<file path="config.mk">
export PLATFORM = asap7
export DESIGN_NAME = midi_spi_master
export DESIGN_NICKNAME = d
export VERILOG_FILES = /design/src/rtl/midi_spi_master.sv
export SDC_FILE = /design/constraint.sdc
export NUM_CORES = 1
export LEC_CHECK = 0
export ABC_AREA = 1
export CAP_MARGIN = 20
export CORE_MARGIN = 0.5
export CORE_UTILIZATION = 65
export CORNER = TC
export DETAILED_ROUTE_END_ITERATION = 10
export DONT_BUFFER_PORTS = 1
export PLACE_DENSITY = 0.87
export SLEW_MARGIN = 30
export SYNTH_ARGS = -nofsm -noshare
export SYNTH_HDL_FRONTEND = slang
export SYNTH_SLANG_ARGS = --single-unit
</file>
<file path="constraint.sdc">
# times in ps, capacitances in fF
create_clock -name clk -period 610 [get_ports clk]
set_clock_uncertainty 20 [all_clocks]
set_input_delay 122 -clock clk [delete_from_list [all_inputs] [get_ports clk]]
set_output_delay 122 -clock clk [all_outputs]
set_load 2 [all_outputs]
</file>
<file path="src/rtl/midi_spi_master.sv">
// MIDI note-on/off message to SPI (mode 0) master. One nss frame per byte, MSB first.
// Optional running status: define MIDI_RUNNING_STATUS_EN to skip a repeated status byte.
module midi_spi_master #(
  parameter int CLK_DIV    = 4,  // sclk half-period in clk cycles, 2..255
  parameter int GAP_CYCLES = 8   // nss-high cycles after every byte, >= 1
) (
  input  logic       clk,
  input  logic       reset,
  input  logic       msg_valid,
  output logic       msg_ready,
  input  logic [7:0] msg_status,
  input  logic [7:0] msg_note,
  input  logic [7:0] msg_velocity,
  output logic       msg_reject,
  output logic       spi_sclk,
  output logic       spi_mosi,
  output logic       spi_nss,
  input  logic       spi_miso,
  output logic       busy
);

  typedef enum logic [2:0] {IDLE, SETUP, SHIFT_LO, SHIFT_HI, GAP, DONE} state_t;

  state_t      state, state_nxt;
  logic [7:0]  div_cnt;
  logic [15:0] gap_cnt;
  logic [2:0]  bit_cnt;
  logic [1:0]  byte_idx, first_idx;
  logic [7:0]  status_q, note_q, vel_q, sh, echo;
  logic [7:0]  prev_byte, next_byte;
  logic        echo_err, ready_en;
  logic        status_ok, offer, accept, div_done, gap_done, last_byte, run_hit;

`ifdef MIDI_RUNNING_STATUS_EN
  logic [7:0] last_status;  // 0 means none; 0 is never a legal status
  assign run_hit = (last_status == msg_status);
`else
  assign run_hit = 1'b0;
`endif

  assign status_ok = (msg_status == 8'h90) || (msg_status == 8'h80);
  assign offer     = msg_valid & msg_ready;
  assign accept    = offer & status_ok;
  assign div_done  = (div_cnt == 8'd0);
  assign gap_done  = (gap_cnt == 16'd0);
  assign last_byte = (byte_idx == 2'd2);
  assign prev_byte = (byte_idx == 2'd2) ? note_q : status_q;
  assign next_byte = (byte_idx == 2'd0) ? note_q : vel_q;

  // ready_en keeps msg_ready low until the first edge after reset releases
  assign msg_ready = (state == IDLE) & ready_en;
  assign busy      = (state != IDLE);
  assign spi_nss   = !((state == SETUP) || (state == SHIFT_HI) || (state == SHIFT_LO));
  assign spi_sclk  = (state == SHIFT_HI);
  assign spi_mosi  = !spi_nss & sh[7];

  always_ff @(posedge clk or posedge reset) begin
    if (reset) state <= IDLE;
    else       state <= state_nxt;
  end

  always_comb begin
    state_nxt = state;
    case (state)
      IDLE:     if (accept) state_nxt = SETUP;
      SETUP:    if (div_done) state_nxt = SHIFT_HI;
      SHIFT_HI: if (div_done) state_nxt = SHIFT_LO;
      SHIFT_LO: if (div_done) state_nxt = (bit_cnt == 3'd7) ? GAP : SHIFT_HI;
      GAP:      if (gap_done) state_nxt = last_byte ? DONE : SETUP;
      DONE:     state_nxt = IDLE;
      default:  state_nxt = IDLE;
    endcase
  end

  always_ff @(posedge clk or posedge reset) begin
    if (reset) begin
      ready_en   <= 1'b0;
      msg_reject <= 1'b0;
      div_cnt    <= 8'd0;
      gap_cnt    <= 16'd0;
      bit_cnt    <= 3'd0;
      byte_idx   <= 2'd0;
      first_idx  <= 2'd0;
      status_q   <= 8'd0;
      note_q     <= 8'd0;
      vel_q      <= 8'd0;
      sh         <= 8'd0;
      echo       <= 8'd0;
      echo_err   <= 1'b0;
`ifdef MIDI_RUNNING_STATUS_EN
      last_status <= 8'd0;
`endif
    end else begin
      ready_en   <= 1'b1;
      msg_reject <= offer & !status_ok;
      // every phase change is a state change, so the divider reloads there
      if (state != state_nxt)  div_cnt <= 8'(CLK_DIV - 1);
      else if (!div_done)      div_cnt <= div_cnt - 8'd1;
      // miso is sampled on the edge that raises sclk
      if (state_nxt == SHIFT_HI && state != SHIFT_HI) echo <= {echo[6:0], spi_miso};
      case (state)
        IDLE: begin
          if (accept) begin
            status_q  <= msg_status;
            note_q    <= msg_note;
            vel_q     <= msg_velocity;
            byte_idx  <= run_hit ? 2'd1 : 2'd0;
            first_idx <= run_hit ? 2'd1 : 2'd0;
            sh        <= run_hit ? msg_note : msg_status;
            bit_cnt   <= 3'd0;
            echo_err  <= 1'b0;
          end
`ifdef MIDI_RUNNING_STATUS_EN
          if (accept)                  last_status <= msg_status;
          else if (offer && !status_ok) last_status <= 8'd0;
`endif
        end
        SHIFT_HI: if (div_done) sh <= {sh[6:0], 1'b0};
        SHIFT_LO: if (div_done) begin
          if (bit_cnt != 3'd7) bit_cnt <= bit_cnt + 3'd1;
          else begin
            gap_cnt <= 16'(GAP_CYCLES - 1);
            // echo of this byte should match the previous byte; informational only
            echo_err <= echo_err | ((byte_idx != first_idx) && (echo != prev_byte));
          end
        end
        GAP: begin
          if (!gap_done) gap_cnt <= gap_cnt - 16'd1;
          else if (!last_byte) begin
            byte_idx <= byte_idx + 2'd1;
            sh       <= next_byte;
            bit_cnt  <= 3'd0;
          end
        end
        default: ;
      endcase
    end
  end

endmodule

</file>
==> impl_metrics.toml, run 1 <==
[setup_path]
worstSetupStartpoint = "state[0]"
rr_startpoint = "state[0]"
cp_slowest_cell = "DFFASRHQNx1"
path_cells = "AND2x2 -> NAND2x1 -> INVx1 -> NAND3x1 -> NAND2x1 -> INVx2 -> OAI21x1 -> OAI21x1"
critical_path.top_delay_family = "simple AND/OR/NAND/NOR gates"
cp.required_ps = 632
crit_fanout = 13
cp_num_buf_inv = 2
max_stage_delay_ps = 101
start_kind = "flop"
worst_setup_path_end_kind = "flop"
crit_arrival_ps = 488
critical_path_class = "flop to flop"

[floorplanning]
core-area_um2 = 76.5
floorplan.initialDensity_pct = 67.5
chipHeight_um = 9.91
placementRows = 32
die_w_um = 9.91
ios = 34
die_area_um2 = 98.2

[final_layout]
final_cells = 493
n_antenna_cell = 0
fin_area_um2 = 56.4
final_nets = 452
syn2layout_area_growth_pct = 9.21
drive_above_1_share_pct = 15.2

[global_routing]
gr-usage-all-layers_pct = 11.2
grt_pass1_vias = 3221
grt_max_degree = 59
grt_pass1_wl_um = 1430
grt-ovfl-total = 0

[place]
placed_cells = 477
portBuffers = 0
pre_cts_slack_ps = 151
routabilityCongestion = 0.543
hpwl_um = 614
placed_cell_area_um2 = 55.1

[run]
maxCapViolCount = 0

[sta]
finalSetupTns_ps = 0
finalCritPeriodShare_pct = 76.4
setup_slack_ps = 144
finalHoldViolations = 0
setup_violations = 0
rsz0062_at_grt = "no"
worstMarginPinSlew_ps = 176
finalMaxSlewViolations = 0
timing.fmax_mhz = 2150
min_period_ps = 466
slew_headroom_pct = 44.9

[min_path]
worst_hold_path_type = "input pin to flop"
min_from = "msg_note[6]"

[clocking]
clockBufferDepth = 2
cts_setup_buffers = 0
cts_buffers = 9
cts_tree = "done"
h-tree-depth = 3
clkLatencyLatePin_ps = 64
clock-sinks = 58
ctsResizeCount = 0
clk_pin_slew_ps = 38
ctsRootBufferMaster = "BUFx2"
cts_hold_buf = 0

[logic_synthesis]
ys_types = 33
synth_comb_area_leader = "simple AND/OR/NAND/NOR gates"
yosys_warnings = 1
synthCells = 363
yosys.area_share.simple_pct = 27.9
synth_area_per_cell_um2 = 0.142
yosysSeqAreaShare_pct = 42.6
synth-compound-area-share_pct = 19.6
ys_ff_latch = 58
syn_area_um2 = 51.6
synth_xor_area_share_pct = 4.04
synth_fa_ha_area_share_pct = 0

[route]
wl_per_cell_um = 1.65
drtAntennaViolNets = 0
vias = 3271
route.m4.wl_um = 83
drcViolationCount = 0
drt_iter0_markers = 54
drt_pass1_iterations = 2
dr_wl_m3_um = 420
avgViaCountPerCell = 6.63
drt_wl_total_um = 813
routedLengthm2_um = 287

[power_and_ir_drop]
power_mw = 0.147
peakVddDrop_mv = 0.916
p_per_area_nw_per_um2 = 2600
p_leak_nw = 45.9

[status]
outcome = "finished clean"
[cells in the final DEF, fill, tap and decap left out, drive strengths merged]
master,count
XOR2,11
OAI21,24
OR3,6
AO22,2
INV,51
NOR3,7
AO32,1
TIEHI,59
NAND2,55
NAND3,5
AO221,5
OAI22,7
AOI21,9
OA21,11
DFFASRHQN,58
AND3,13
OR2,1
AO21,33
NOR2,47
XNOR2,2
BUF,9
OR4,1
AND2,11
AOI22,1
[synth_stat cells (all sizes together)]
library cell	instances	area, um2
XNOR2	2	0.321
INV	44	1.98
OAI22	7	1.02
OAI21	24	2.80
NAND2	55	5.04
BUF	8	0.991
DFFASRHQN	58	22.0
NOR2	47	4.29
AOI21	9	1.05
XOR2	11	1.76
OR2	1	0.0875
NOR3	7	1.25
AO32	1	0.117
AO22	2	0.262
OA21	11	1.12
OR4	1	0.102
AO221	5	0.729
NAND3	5	0.933
TIEHI	1	0.0437
OR3	6	0.525
AND3	13	1.14
AND2	11	1.02
AO21	33	2.89
AOI22	1	0.146
[where the power goes]
group / internal [mW] / switching [mW] / total, mW
combinational: 0.00104 / 0.00571 / 0.00679
clock: 0.0210 / 0.0487 / 0.0698
sequential: 0.0698 / 0.000208 / 0.0700
[area by class of cell]
| class | count | area, um2 |
|---|---|---|
| clock buffers | 9 | 0.656 |
| clock inverters | 7 | 0.656 |
| fillers | 396 | 20.1 |
| inverters | 44 | 2.01 |
| multi-input cells | 252 | 26.6 |
| flip-flops and latches | 58 | 22.0 |
| well taps | 64 | 1.87 |
| tie cells | 59 | 2.58 |
[path summary, 6_finish.rpt]
| check | to | slack [ps] | cells after the start |
|---|---|---|---|
| min reg2reg | sh[5] | 36 | 1 |
| min | note_q[6] | 35 | 1 |
| max reg2reg | gap_cnt[0] | 144 | 8 |
| max in group asynchronous | gap_cnt[4] | 473 | 1 |
| min in group asynchronous | state[0] | 49 | 1 |
| max | gap_cnt[0] | 144 | 8 |
[logic make-up (layout without fill, tap and decap cells)]
logic type | after synthesis | in the layout
AND/OR/NAND/NOR | 146 | 146
buffers and inverters | 52 | 60
AO/OA/AOI/OAI | 93 | 93
other | 1 | 59
XOR/XNOR | 13 | 13
flip-flops | 58 | 58
[routing by layer]
layer | global-route usage [%] | part of all wire [%] | up-vias
M1 | - | - | 1248
M2 | 26.0 | 35 | 1784
M3 | 23.1 | 52 | 206
M4 | 2.49 | 10 | 33
M5 | 3.36 | 2.6 | 0
M6 | 0 | 0 | 0
M7 | 0 | 0 | -
[registers in the layout, indices dropped and copies added, names as in the netlist]
name        cells
note_q          8
sh              8
msg_reject      1
div_cnt         8
byte_idx        2
state           3
gap_cnt        16
bit_cnt         3
vel_q           8
ready_en        1
[stage by stage]
step                hold slack [ps]  util (%)
floorplan                      35.4         -
global placement               37.1      71.9
detailed placement             38.7      72.0
CTS                            34.2      73.7
global route                   30.5      73.7
finish                         34.9      73.7
Note: power is estimated with default switching activity, not from simulation.
==> run 2: changes to the inputs <==
ABC_AREA = 0   (was 1)
CORE_UTILIZATION = 63   (was 65)
PLACE_DENSITY = 0.84   (was 0.87)
clock period = 460 ps   (was 610 ps; I/O delays follow)
==> impl_metrics.toml, run 2 <==
[final_layout]
n_antenna_cell = 0
largest_register = "gap_cnt"
largest_reg_flops = 16
seq_area_um2 = 22.0
fin_area_um2 = 53.4
drive_above_1_share_pct = 22.3
multi_input_area_um2 = 23.2
nFillCells = 383
final_common_cell = "TIEHIx1"
syn2layout_area_growth_pct = 10.2
final_cell_mix = "TIEHIx1, DFFASRHQNx1, NAND2x1, INVx1, OA21x2"
final_cells = 464
final_nets = 423
final_core_util_pct = 71.1

[logic_synthesis]
synth_top_area_share_pct = 45.4
synth_common_cells = "DFFASRHQNx1, NAND2x1, INVx1"
syn_area_um2 = 48.4
yosysSeqAreaShare_pct = 45.4
synth_comb_area_leader = "simple AND/OR/NAND/NOR gates"
synthFlopType = "DFFASRHQNx1"
synth_xor_area_share_pct = 0.662
ys_ff_latch = 58
synth-compound-area-share_pct = 22.3
synth_area_per_cell_um2 = 0.143
yosys_warnings = 1
synth_top_area_cell = "DFFASRHQNx1"
synth_area_leaders = "DFFASRHQNx1, NAND2x1, OA21x2"
yosysMostFrequentCell = "DFFASRHQNx1"
ys_types = 35
synth_fa_ha_area_share_pct = 0
yosys.area_share.simple_pct = 25.0
synthArstFlopShare_pct = 100
synthCells = 339

[place]
placed_cell_area_um2 = 51.6
hpwl_um = 563
placed_cells = 447
routabilityCongestion = 0.550
pre_cts_slack_ps = 75.4
portBuffers = 0

[floorplanning]
placementRows = 32
die_area_um2 = 95.4
die_w_um = 9.77
ios = 34
core-area_um2 = 75.1
floorplan.initialDensity_pct = 64.5
chipHeight_um = 9.77

[sta]
setup_violations = 0
slew_headroom_pct = 39.9
finalCritPeriodShare_pct = 84.9
finalSetupTns_ps = 0
worstMarginPinSlew_ps = 192
timing.fmax_mhz = 2560
setup_slack_ps = 69.5
rsz0062_at_grt = "no"
min_period_ps = 390
finalMaxSlewViolations = 0
holdWs_ps = 10.1
finalHoldViolations = 0

[power_and_ir_drop]
combPwrFrac_pct = 30.9
p_int_mw = 0.256
power_mw = 0.399
switching_power_mw = 0.143
switching_share_pct = 35.8
clock_power_share_pct = 28.5
peakVddDrop_mv = 1.95
sequentialPowerShare_pct = 40.6
p_leak_nw = 39.5
p_per_area_nw_per_um2 = 7480

[setup_path]
critical_path_class = "flop to flop"
reg2reg_slack_ps = 70
reg2reg_to = "div_cnt[7]"
rr_startpoint = "state[0]"
start_kind = "flop"
worst_setup_path_end_kind = "flop"
cp.required_ps = 482
rr_worst_depth = 7
crit_arrival_ps = 412
crit_fanout = 11

[clocking]
h-tree-depth = 3
cts_buffers = 9
clockBufferDepth = 2
clock-sinks = 58
clk_pin_slew_ps = 31
cts_setup_buffers = 0
clkLatencyLatePin_ps = 63
cts_tree = "done"
ctsRootBufferMaster = "BUFx2"

[global_routing]
grt_pass1_wl_um = 1270
gr-usage-all-layers_pct = 10.3
grt_pass1_vias = 2860
grt_max_degree = 59
grt-ovfl-total = 0

[route]
route.m4.wl_um = 63
drt_wl_total_um = 768
drt_pass1_iterations = 4
wl_per_cell_um = 1.66
avgViaCountPerCell = 6.96
drtAntennaViolNets = 0
routedLengthm2_um = 272
dr_wl_m3_um = 403
drcViolationCount = 0
vias = 3230
drt_iter0_markers = 94

[min_path]
holdPathEnd = "vel_q[0]"
worst_hold_path_type = "input pin to flop"
whs_path_depth = 1
min_from = "msg_velocity[0]"

[status]
outcome = "finished clean"

[run]
maxCapViolCount = 0
-- run 2: changes by cell type after synthesis, moves of 5 or more --
cell and delta:
BUFx2 +7, AND4x1 +7, OA21x2 +24, OA211x2 +10, NOR2x1 -31, XOR2x2 -11
AND3x1 +7, AO21x1 -16, NAND2x1 -10, OAI21x1 -17, AOI21x1 -5, OR3x1 +12
-- run 2: what timing repair did --
action,in CTS,in global routing
endpoints found under the setup margin,0,0
endpoints found under the hold margin,0,1
hold buffers,0,1
resized for setup,0,0
-- run 2: metal layers --
metal  vias to the layer above  track usage [%]  part of all wire (%)
M1                        1238                -                     -
M2                        1757             23.3                    35
M3                         201             20.7                    52
M4                          34             2.96                   8.2
M5                           0             3.91                   3.8
M6                           0                0                     0
M7                           -                0                     0
-- run 2: cells by family after synthesis --
| family | Yosys count |
|---|---|
| buffers and inverters | 55 |
| AND/OR/NAND/NOR | 128 |
| flip-flops | 58 |
| AO/OA/AOI/OAI | 95 |
| other | 1 |
| XOR/XNOR | 2 |
-- run 2: layout make-up --
| type | instances | area share (%) |
|---|---|---|
| clock buffers | 14 | 2.84 |
| multi-input cells | 225 | 43.5 |
| inverters | 38 | 3.22 |
| flip-flops and latches | 58 | 41.2 |
| tie cells | 59 | 4.83 |
| well taps | 64 | 3.50 |
| repair buffers | 4 | 0.628 |
| clock inverters | 2 | 0.328 |
-- run 2: worst max-delay path, stage by stage (launching register included) --
cell,delay (ps)
DFFASRHQNx1,96
AND3x4,48
INVx3,12
OR3x1,49
NOR2x2,42
OA31x2,33
OR4x1,48
AOI211x1,19
-- run 2: power groups by stage --
stage | Sequential, mW | Combinational, mW | Clock [mW]
floorplan | 0.162 | 0.120 | 0
global placement | 0.165 | 0.121 | 0
detailed placement | 0.166 | 0.123 | 0
CTS | 0.162 | 0.123 | 0.115
global route | 0.164 | 0.129 | 0.119
finish | 0.162 | 0.124 | 0.114
-- run 2: how the worst max path moves through the flow --
stage               slack (ps)  depth (start not counted)     startpoint          to
global placement            76                          7       state[0]  div_cnt[7]
floorplan                   98                          7  msg_status[3]  div_cnt[7]
CTS                         72                          7       state[0]       sh[1]
finish                      70                          7       state[0]  div_cnt[7]
global route                57                          7       state[0]  div_cnt[7]
detailed placement          75                          7       state[0]  div_cnt[7]
==> run 3: changes to the inputs <==
clock period = 380 ps   (was 460 ps; I/O delays follow)
==> impl_metrics.toml, run 3 (synthesis gave the netlist of run 2 again) <==
[status]
outcome = "finished clean"

[setup_path]
rr_startpoint = "state[1]"
worstSetupStartpoint = "state[1]"
start_kind = "flop"
max_stage_delay_ps = 78
crit_arrival_ps = 262
cp_slowest_cell = "DFFASRHQNx1"
crit_path_frequent_cell = "BUFx3"
path_cells = "BUFx3 -> INVx1 -> AND3x1 -> BUFx3"
crit_fanout = 9
critical_path_class = "flop to output port"
cp.required_ps = 284
worst_setup_path_end_kind = "output port"

[route]
top_layer_used = "M5"
wl_per_cell_um = 1.73
route.m4.wl_um = 78
drt_wl_total_um = 841
avgViaCountPerCell = 6.97
routedLengthm2_um = 285
drt_iter0_markers = 82
drt_pass1_iterations = 4
dr_wl_m3_um = 450
drcViolationCount = 0
drtAntennaViolNets = 0
vias = 3387

[sta]
setup_violations = 0
finalSetupTns_ps = 0
finalMaxSlewViolations = 0
finalCritPeriodShare_pct = 94.3
timing.fmax_mhz = 2790
rsz0062_at_grt = "no"
slew_headroom_pct = 39.7
min_period_ps = 358
worstMarginPinSlew_ps = 193
finalHoldViolations = 0

[final_layout]
final_core_util_pct = 73.2
seq_area_um2 = 22.0
final_common_cell = "TIEHIx1"
fin_area_um2 = 55.0
drive_above_1_share_pct = 26.3
largest_reg_flops = 16
final_cell_mix = "TIEHIx1, DFFASRHQNx1, NAND2x1, INVx1, OA21x2"
n_antenna_cell = 0
nFillCells = 379
largest_register = "gap_cnt"
multi_input_area_um2 = 23.2
final_nets = 445
syn2layout_area_growth_pct = 13.6

[floorplanning]
placementRows = 32
chipHeight_um = 9.77
die_w_um = 9.77
core-area_um2 = 75.1
floorplan.initialDensity_pct = 64.5
ios = 34
die_area_um2 = 95.4

[clocking]
clk_pin_slew_ps = 32
cts_setup_buffers = 0
clock-sinks = 58
cts_tree = "done"
clockBufferDepth = 2
clkLatencyLatePin_ps = 62
cts_buffers = 9
h-tree-depth = 3
ctsRootBufferMaster = "BUFx2"

[global_routing]
grt_max_degree = 59
grt_pass1_vias = 3119
grt_pass1_wl_um = 1400
grt-ovfl-total = 0
gr-usage-all-layers_pct = 11.3

[place]
portBuffers = 0
routabilityCongestion = 0.554
placed_cell_area_um2 = 52.7
hpwl_um = 607

[min_path]
min_from = "msg_velocity[7]"
worst_hold_path_type = "input pin to flop"

[power_and_ir_drop]
peakVddDrop_mv = 2.21
p_leak_nw = 42.2
p_per_area_nw_per_um2 = 8730

[run]
maxCapViolCount = 0
-- run 3: cell types whose count changed in the layout (fill, tap and decap cells not counted) --
cell    previous run  this run
INVx3              3         4
BUFx3              3        15
INVx5              1         0
INVx4              0         1
BUFx2             11        21
BUFx10             3         2
-- run 3: area by class of cell --
class | instances | share of cell area, %
tie cells | 59 | 4.69
repair buffers | 26 | 3.84
flip-flops and latches | 58 | 40.0
inverters | 38 | 3.13
well taps | 64 | 3.39
clock buffers | 13 | 2.39
clock inverters | 3 | 0.424
multi-input cells | 225 | 42.2
-- run 3: routing by layer --
layer / vias to the layer above / track usage [%]
M5: 0 / 3.69
M3: 220 / 24.3
M6: 0 / 0
M1: 1282 / -
M4: 29 / 2.66
M7: - / 0
M2: 1856 / 24.2
-- run 3: critical path: cells and delay by family, from the launching register on --
kind / cells / cell delay, ps
flops: 1 / 78
simple gates: 1 / 35
buf+inv: 3 / 87
-- run 3: repair_timing --
item	4_1_cts	5_1_grt
resized for setup	0	0
hold endpoints to repair	9	2
hold buffers	9	2
-- run 3: power by group --
| group | switching (mW) | total, mW | internal, mW |
|---|---|---|---|
| registers | 0.0254 | 0.196 | 0.170 |
| logic | 0.0821 | 0.157 | 0.0746 |
| clock network | 0.0675 | 0.128 | 0.0601 |
| total | 0.175 | 0.480 | 0.305 |
-- run 3: path summary, 6_finish.rpt --
check                      slack [ps]  cells after the start           to
setup reg to reg                   26                      7   div_cnt[1]
hold reg to reg                    40                      1  gap_cnt[15]
setup / recovery                   22                      4     spi_sclk
min in group asynchronous          19                      2        sh[3]
hold / removal                     11                      2     vel_q[7]
max in group asynchronous         260                      2  gap_cnt[13]
-- run 3: through the flow --
step / setup slack [ps] / cells / hold WS (ps) / power, mW
5_1_grt: 12.5 / 486 / 5.95 / 0.496
4_1_cts: 22.2 / 484 / 1.47 / 0.479
2_1_floorplan: 32.7 / 397 / 35.7 / 0.341
3_5_place_dp: 24.2 / 459 / 41.1 / 0.354
6_report: 21.8 / 486 / 11.2 / 0.480
3_3_place_gp: 25.2 / 459 / 39.1 / 0.351
